`src/rtl/sbox_subword_pipe.sv`:
```
// AES SubWord/InvSubWord engine: synchronous-read S-box ROMs feeding a credit-controlled output FIFO.
// Optional inverse bank enabled by defining SBOX_INV_EN.
`default_nettype none

module generic_init_mem_2r #(
   parameter string INIT_FILE = "sbox.init",
   parameter string INV_FILE  = "inv_sbox.init"
) (
   input  logic       clk,
   input  logic       en,
   input  logic [7:0] addr_a,
   input  logic [7:0] addr_b,
   output logic [7:0] rd_a,
   output logic [7:0] rd_b
);
   // The image named by INIT_FILE is generated from the AES field arithmetic;
   // an empty name yields a blank ROM.
   localparam bit IS_INV = (INIT_FILE == INV_FILE);
   localparam bit BLANK  = (INIT_FILE == "");

   function automatic logic [7:0] rotl(input logic [7:0] v, input int n);
      return (v << n) | (v >> (8 - n));
   endfunction

   function automatic logic [7:0] gf_mul(input logic [7:0] a, input logic [7:0] b);
      logic [7:0] p;
      logic [7:0] x;
      p = 8'h00;
      x = a;
      for (int i = 0; i < 8; i++) begin
         if (b[i]) p = p ^ x;
         x = {x[6:0], 1'b0} ^ (x[7] ? 8'h1b : 8'h00);
      end
      return p;
   endfunction

   // x^254 is the multiplicative inverse, and maps 0 to 0.
   function automatic logic [7:0] gf_inv(input logic [7:0] x);
      logic [7:0] r;
      logic [7:0] p;
      r = 8'h01;
      p = x;
      for (int i = 1; i < 8; i++) begin
         p = gf_mul(p, p);
         r = gf_mul(r, p);
      end
      return r;
   endfunction

   function automatic logic [7:0] rom_entry(input logic [7:0] a);
      logic [7:0] b;
      if (BLANK) begin
         b = 8'h00;
      end else if (IS_INV) begin
         b = gf_inv(rotl(a, 1) ^ rotl(a, 3) ^ rotl(a, 6) ^ 8'h05);
      end else begin
         b = gf_inv(a);
         b = b ^ rotl(b, 1) ^ rotl(b, 2) ^ rotl(b, 3) ^ rotl(b, 4) ^ 8'h63;
      end
      return b;
   endfunction

   logic [7:0] rd_a_d, rd_a_q;
   logic [7:0] rd_b_d, rd_b_q;

   always_comb begin
      rd_a_d = rom_entry(addr_a);
      rd_b_d = rom_entry(addr_b);
   end

   always_ff @(posedge clk) begin
      if (en) begin
         rd_a_q <= rd_a_d;
         rd_b_q <= rd_b_d;
      end
   end

   assign rd_a = rd_a_q;
   assign rd_b = rd_b_q;
endmodule

module sbox_subword_pipe #(
   parameter int    NUM_BYTES = 4,
   parameter int    DEPTH     = 3,
   parameter string FWD_INIT  = "sbox.init",
   parameter string INV_INIT  = "inv_sbox.init",
   parameter int    CW        = $clog2(DEPTH + 1)
) (
   input  logic                   clk_in,
   input  logic                   rst_in,
   input  logic                   valid_in,
   output logic                   ready_out,
   input  logic                   inv_in,
   input  logic [8*NUM_BYTES-1:0] data_in,
   output logic                   valid_out,
   input  logic                   ready_in,
   output logic [8*NUM_BYTES-1:0] data_out,
   output logic [CW-1:0]          count_out
);
   localparam int W  = 8 * NUM_BYTES;
   localparam int PW = (DEPTH > 1) ? $clog2(DEPTH) : 1;

   logic          accept, push, pop;
   logic [CW-1:0] occupancy;
   logic [W-1:0]  fwd_word, rom_word;
   logic          v1_d, v1_q;
   logic [PW-1:0] wr_ptr_d, wr_ptr_q, rd_ptr_d, rd_ptr_q;
   logic [CW-1:0] fifo_count_d, fifo_count_q;
   logic [W-1:0]  fifo_mem_q [DEPTH];
`ifdef SBOX_INV_EN
   logic [W-1:0]  inv_word;
   logic          inv1_d, inv1_q;
`else
   logic          unused_inv;
   assign unused_inv = inv_in;
`endif

   // Two byte lanes per ROM instance, one per read port.
   for (genvar g = 0; g < NUM_BYTES / 2; g++) begin : g_lane_pair
      generic_init_mem_2r #(.INIT_FILE(FWD_INIT), .INV_FILE(INV_INIT)) u_fwd (
         .clk(clk_in), .en(accept),
         .addr_a(data_in[16*g +: 8]), .addr_b(data_in[16*g+8 +: 8]),
         .rd_a(fwd_word[16*g +: 8]),  .rd_b(fwd_word[16*g+8 +: 8])
      );
`ifdef SBOX_INV_EN
      generic_init_mem_2r #(.INIT_FILE(INV_INIT), .INV_FILE(INV_INIT)) u_inv (
         .clk(clk_in), .en(accept),
         .addr_a(data_in[16*g +: 8]), .addr_b(data_in[16*g+8 +: 8]),
         .rd_a(inv_word[16*g +: 8]),  .rd_b(inv_word[16*g+8 +: 8])
      );
`endif
   end

   always_comb begin
      // Credits count the word still in the ROM stage so a push never meets a full FIFO.
      occupancy = fifo_count_q + CW'(v1_q);
      ready_out = occupancy < CW'(DEPTH);
      count_out = occupancy;
      accept    = valid_in && ready_out;
      valid_out = (fifo_count_q != '0);
      pop       = valid_out && ready_in;
      push      = v1_q;
      data_out  = valid_out ? fifo_mem_q[rd_ptr_q] : '0;
      v1_d      = accept;
`ifdef SBOX_INV_EN
      inv1_d    = accept ? inv_in : inv1_q;
      rom_word  = inv1_q ? inv_word : fwd_word;
`else
      rom_word  = fwd_word;
`endif
      wr_ptr_d = wr_ptr_q;
      if (push) wr_ptr_d = (wr_ptr_q == PW'(DEPTH - 1)) ? '0 : wr_ptr_q + 1'b1;
      rd_ptr_d = rd_ptr_q;
      if (pop) rd_ptr_d = (rd_ptr_q == PW'(DEPTH - 1)) ? '0 : rd_ptr_q + 1'b1;
      fifo_count_d = fifo_count_q;
      if (push && !pop) fifo_count_d = fifo_count_q + 1'b1;
      else if (pop && !push) fifo_count_d = fifo_count_q - 1'b1;
   end

   always_ff @(posedge clk_in or posedge rst_in) begin
      if (rst_in) begin
         v1_q         <= 1'b0;
         wr_ptr_q     <= '0;
         rd_ptr_q     <= '0;
         fifo_count_q <= '0;
`ifdef SBOX_INV_EN
         inv1_q       <= 1'b0;
`endif
      end else begin
         v1_q         <= v1_d;
         wr_ptr_q     <= wr_ptr_d;
         rd_ptr_q     <= rd_ptr_d;
         fifo_count_q <= fifo_count_d;
`ifdef SBOX_INV_EN
         inv1_q       <= inv1_d;
`endif
      end
   end

   always_ff @(posedge clk_in) begin
      if (push) fifo_mem_q[wr_ptr_q] <= rom_word;
   end
endmodule

`default_nettype wire
```
`config.mk`:
```
export PLATFORM = asap7
export DESIGN_NAME = sbox_subword_pipe
export DESIGN_NICKNAME = d
export VERILOG_FILES = /design/src/rtl/sbox_subword_pipe.sv
export SDC_FILE = /design/constraint.sdc
export NUM_CORES = 2
export LEC_CHECK = 0
export ABC_CLOCK_PERIOD_IN_PS = 1500
export BUFFER_PORTS_ARGS = -buffer_cell BUFx2_ASAP7_75t_R
export CAP_MARGIN = 5
export CORE_ASPECT_RATIO = 0.75
export CORE_MARGIN = 2
export CORE_UTILIZATION = 51
export CORNER = BC
export CTS_CLUSTER_DIAMETER = 40
export DETAILED_ROUTE_END_ITERATION = 10
export GPL_ROUTABILITY_DRIVEN = 0
export PLACE_DENSITY_LB_ADDON = 0.15
export SLEW_MARGIN = 25
export SYNTH_ARGS = -nofsm -noshare
export SYNTH_HDL_FRONTEND = slang
export SYNTH_HIERARCHICAL = 1
export SYNTH_MINIMUM_KEEP_SIZE = 0
export SYNTH_SLANG_ARGS = --single-unit
```
`constraint.sdc`:
```
# times in ps, capacitances in fF
create_clock -name clk_in -period 1500 [get_ports clk_in]
set_input_delay 0 -clock clk_in [delete_from_list [all_inputs] [get_ports clk_in]]
set_output_delay 0 -clock clk_in [all_outputs]
set_load 0.5 [all_outputs]
```
==> flow_summary.json <==
{
  "globalRouteTotalUtil_pct": 11.8,
  "r2r-end": "fifo_mem_q[0][17]",
  "r2r_start": "wr_ptr_q[0]",
  "finClkSkew_ps": 4.45,
  "pre_cts_ws_ps": 53.2,
  "syn_area_sq_um": 953,
  "syn_inst": 7762,
  "die_w_um": 53.9,
  "ys_top_cells_by_count": "XNOR2x2, AND2x2, AO21x1, NAND2x1, OA21x2",
  "worst_ep_arrival_time_ps": 1454,
  "ant_nets": 0,
  "worstSetupEndpointType": "flop",
  "hp-class": "in2reg",
  "n_antenna_cell": 0,
  "grt_start_max_net_pins": 71,
  "cts_setup_buffers": 0,
  "dieArea_sq_um": 2230,
  "viasPerCell": 8.76,
  "synth_cell_types": 64,
  "io_pins": 73,
  "avgSynthCellArea_sq_um": 0.123,
  "m4_length_um": 2340,
  "holdWs_ps": 5.34,
  "critical_path.max_stage_delay_ps": 51,
  "ff2ff_path_depth": 4,
  "yosysTopAreaCell": "XNOR2x2",
  "synth_comb_area_leader": "XOR/XNOR gates",
  "rsz0062_at_grt": "false",
  "utilization_pct": 51.1,
  "clk_latency_ps": 52,
  "setup_slack_ps": 84.9,
  "drcViolationCount": 0,
  "cp_slowest_cell": "XNOR2x2",
  "root_buffer": "BUFx16f",
  "wirelength_um": 22900,
  "cts_tree": "built",
  "tightest_slew_ps": 222,
  "drive_above_1_share_pct": 55.9,
  "cp-endpoint": "g_lane_pair[0].u_fwd/rd_b[1]",
  "synth-compound-area-share_pct": 22.9,
  "synth-seq-cells": 135,
  "port_buffers": 71,
  "hold_violations": 0,
  "drt-m2-wl_um": 10200,
  "drtPass1Iterations": 7,
  "initial_core_util_pct": 51.3,
  "grt_pass1_wl_um": 34200,
  "fill_cells": 9753,
  "cpMostUsedCell": "XNOR2x2",
  "start_kind": "input port",
  "critPathRequiredTime_ps": 1539,
  "clock.fmax_mhz": 707,
  "synth-async-reset-ratio_pct": 5.19,
  "synth_area_leaders": "XNOR2x2, AND2x2, AO21x1, XOR2x2, XNOR2x1",
  "grt_pass1_vias": 59900,
  "crit_start": "data_in[11]",
  "hpwl_um": 17700,
  "ys.flop_type": "DFFHQNx1",
  "dr.first_iter.drc_count": 1358,
  "synth_xor_area_share_pct": 40.5,
  "final_net_count": 7585,
  "yosysWarnings": 34,
  "vias": 69200,
  "finalMaxSlewViolations": 0,
  "synth_seq_area_share_pct": 4.19,
  "finalSetupTns_ps": 0,
  "route.m3.wl_um": 10200,
  "synthAdderAreaFrac_pct": 0.0275,
  "cts.sinks": 135,
  "grt.overflow.total": 0,
  "fin_crit_ps": 1415,
  "die_h_um": 41.4,
  "numCtsBuffers": 17,
  "min_period_over_period_pct": 94.3,
  "critPathKind": "in2reg",
  "cts_resized": 0,
  "drv_cap": 0,
  "slew_headroom_pct": 30.6,
  "fp-row-count": 138,
  "yosys.area_share.simple_pct": 27.1,
  "synth.top_cell.area_share_pct": 30.5,
  "multi_input_area_sq_um": 864,
  "setup_viol": 0,
  "area_growth_pct": -0.525,
  "htree_num_levels": 4,
  "core_area_sq_um": 1860,
  "rrSetupSlack_ps": 1178,
  "clk_path_buf_depth": 2,
  "crit_path_max_fanout": 22,
  "avgRoutedWirePerCell_um": 2.90,
  "seq_area_sq_um": 40.0,
  "status": "finished clean",
  "clk_pin_slew_worst_paths_ps": 10,
  "yosysMostFrequentCell": "XNOR2x2"
}
state kept, by name, indices dropped and copies added (netlist names):
signal,flops
push,1
g_lane_pair.u_fwd/rd_a,16
g_lane_pair.u_fwd/rd_b,16
fifo_mem_q,96
rd_ptr_q,2
fifo_count_q,2
wr_ptr_q,2
final cells by class:
type | instances | area share (%)
repair buffers | 130 | 1.10
multi-input cells | 6960 | 91.1
well taps | 346 | 1.06
tie cells | 7 | 0.0323
flip-flops and latches | 135 | 4.22
inverters | 297 | 1.39
clock buffers | 24 | 0.975
clock inverters | 7 | 0.148
worst min path at each step:
| stage | startpoint | to | slack, ps | depth (start not counted) |
|---|---|---|---|---|
| floorplan | rst_in | fifo_count_q[0] | -3 | 1 |
| global placement | rst_in | fifo_count_q[1] | 13 | 2 |
| detailed placement | rst_in | fifo_count_q[0] | 14 | 2 |
| CTS | ready_in | fifo_count_q[1] | 2 | 4 |
| global route | ready_in | fifo_count_q[1] | 2 | 4 |
| finish | ready_in | fifo_count_q[1] | 5 | 4 |
cell families (layout without fill, tap and decap cells):
group	Yosys count	count (layout)
and+or+nand+nor	2717	2717
xor gates and xnor gates	2384	2384
AOI/OAI and AO/OA	1857	1857
buffers and inverters	666	458
DFF	135	135
adders and majority gates	2	2
other	1	7
worst max-delay path: cells and delay by family:
kind | cells | cell delay [ps]
XOR/XNOR | 24 | 708
AND/OR/NAND/NOR | 14 | 369
AO/OA/AOI/OAI | 10 | 302
buffers and inverters | 1 | 33
cells in the final DEF (no fill, tap or decap), types with 232 or more instances in the layout:
cell type	Yosys	routed
INVx1	288	288
XNOR2x2	1813	1813
OR3x1	244	244
OA211x2	232	232
NAND2x1	395	395
XNOR2x1	246	246
XOR2x2	309	309
AND3x1	343	343
AND2x2	974	974
OA21x2	345	345
AO21x1	577	577
layer usage:
layer  up-vias  part of all wire (%)  GRT usage, %
M1       25800                     -             -
M2       39300                    45          32.5
M3        3927                    45          21.7
M4         153                    10          2.35
M5           0                  0.55         0.498
M6           0                     0             0
M7           -                     0             0
metrics by stage:
| step | std cells | cell area [sq um] |
|---|---|---|
| 2_1_floorplan | 7768 | 953 |
| 3_3_place_gp | 7863 | 936 |
| 3_5_place_dp | 7863 | 936 |
| 4_1_cts | 7904 | 948 |
| 5_1_grt | 7906 | 948 |
| 6_report | 7906 | 948 |
what timing repair did:
action	in CTS	in global routing
endpoints found under the setup margin	0	0
endpoints found under the hold margin	12	0
hold buffers	10	0
Power is left out: the tool's default activity adds up to more than one toggle a clock period on the data nets, which glitch-free logic cannot reach.
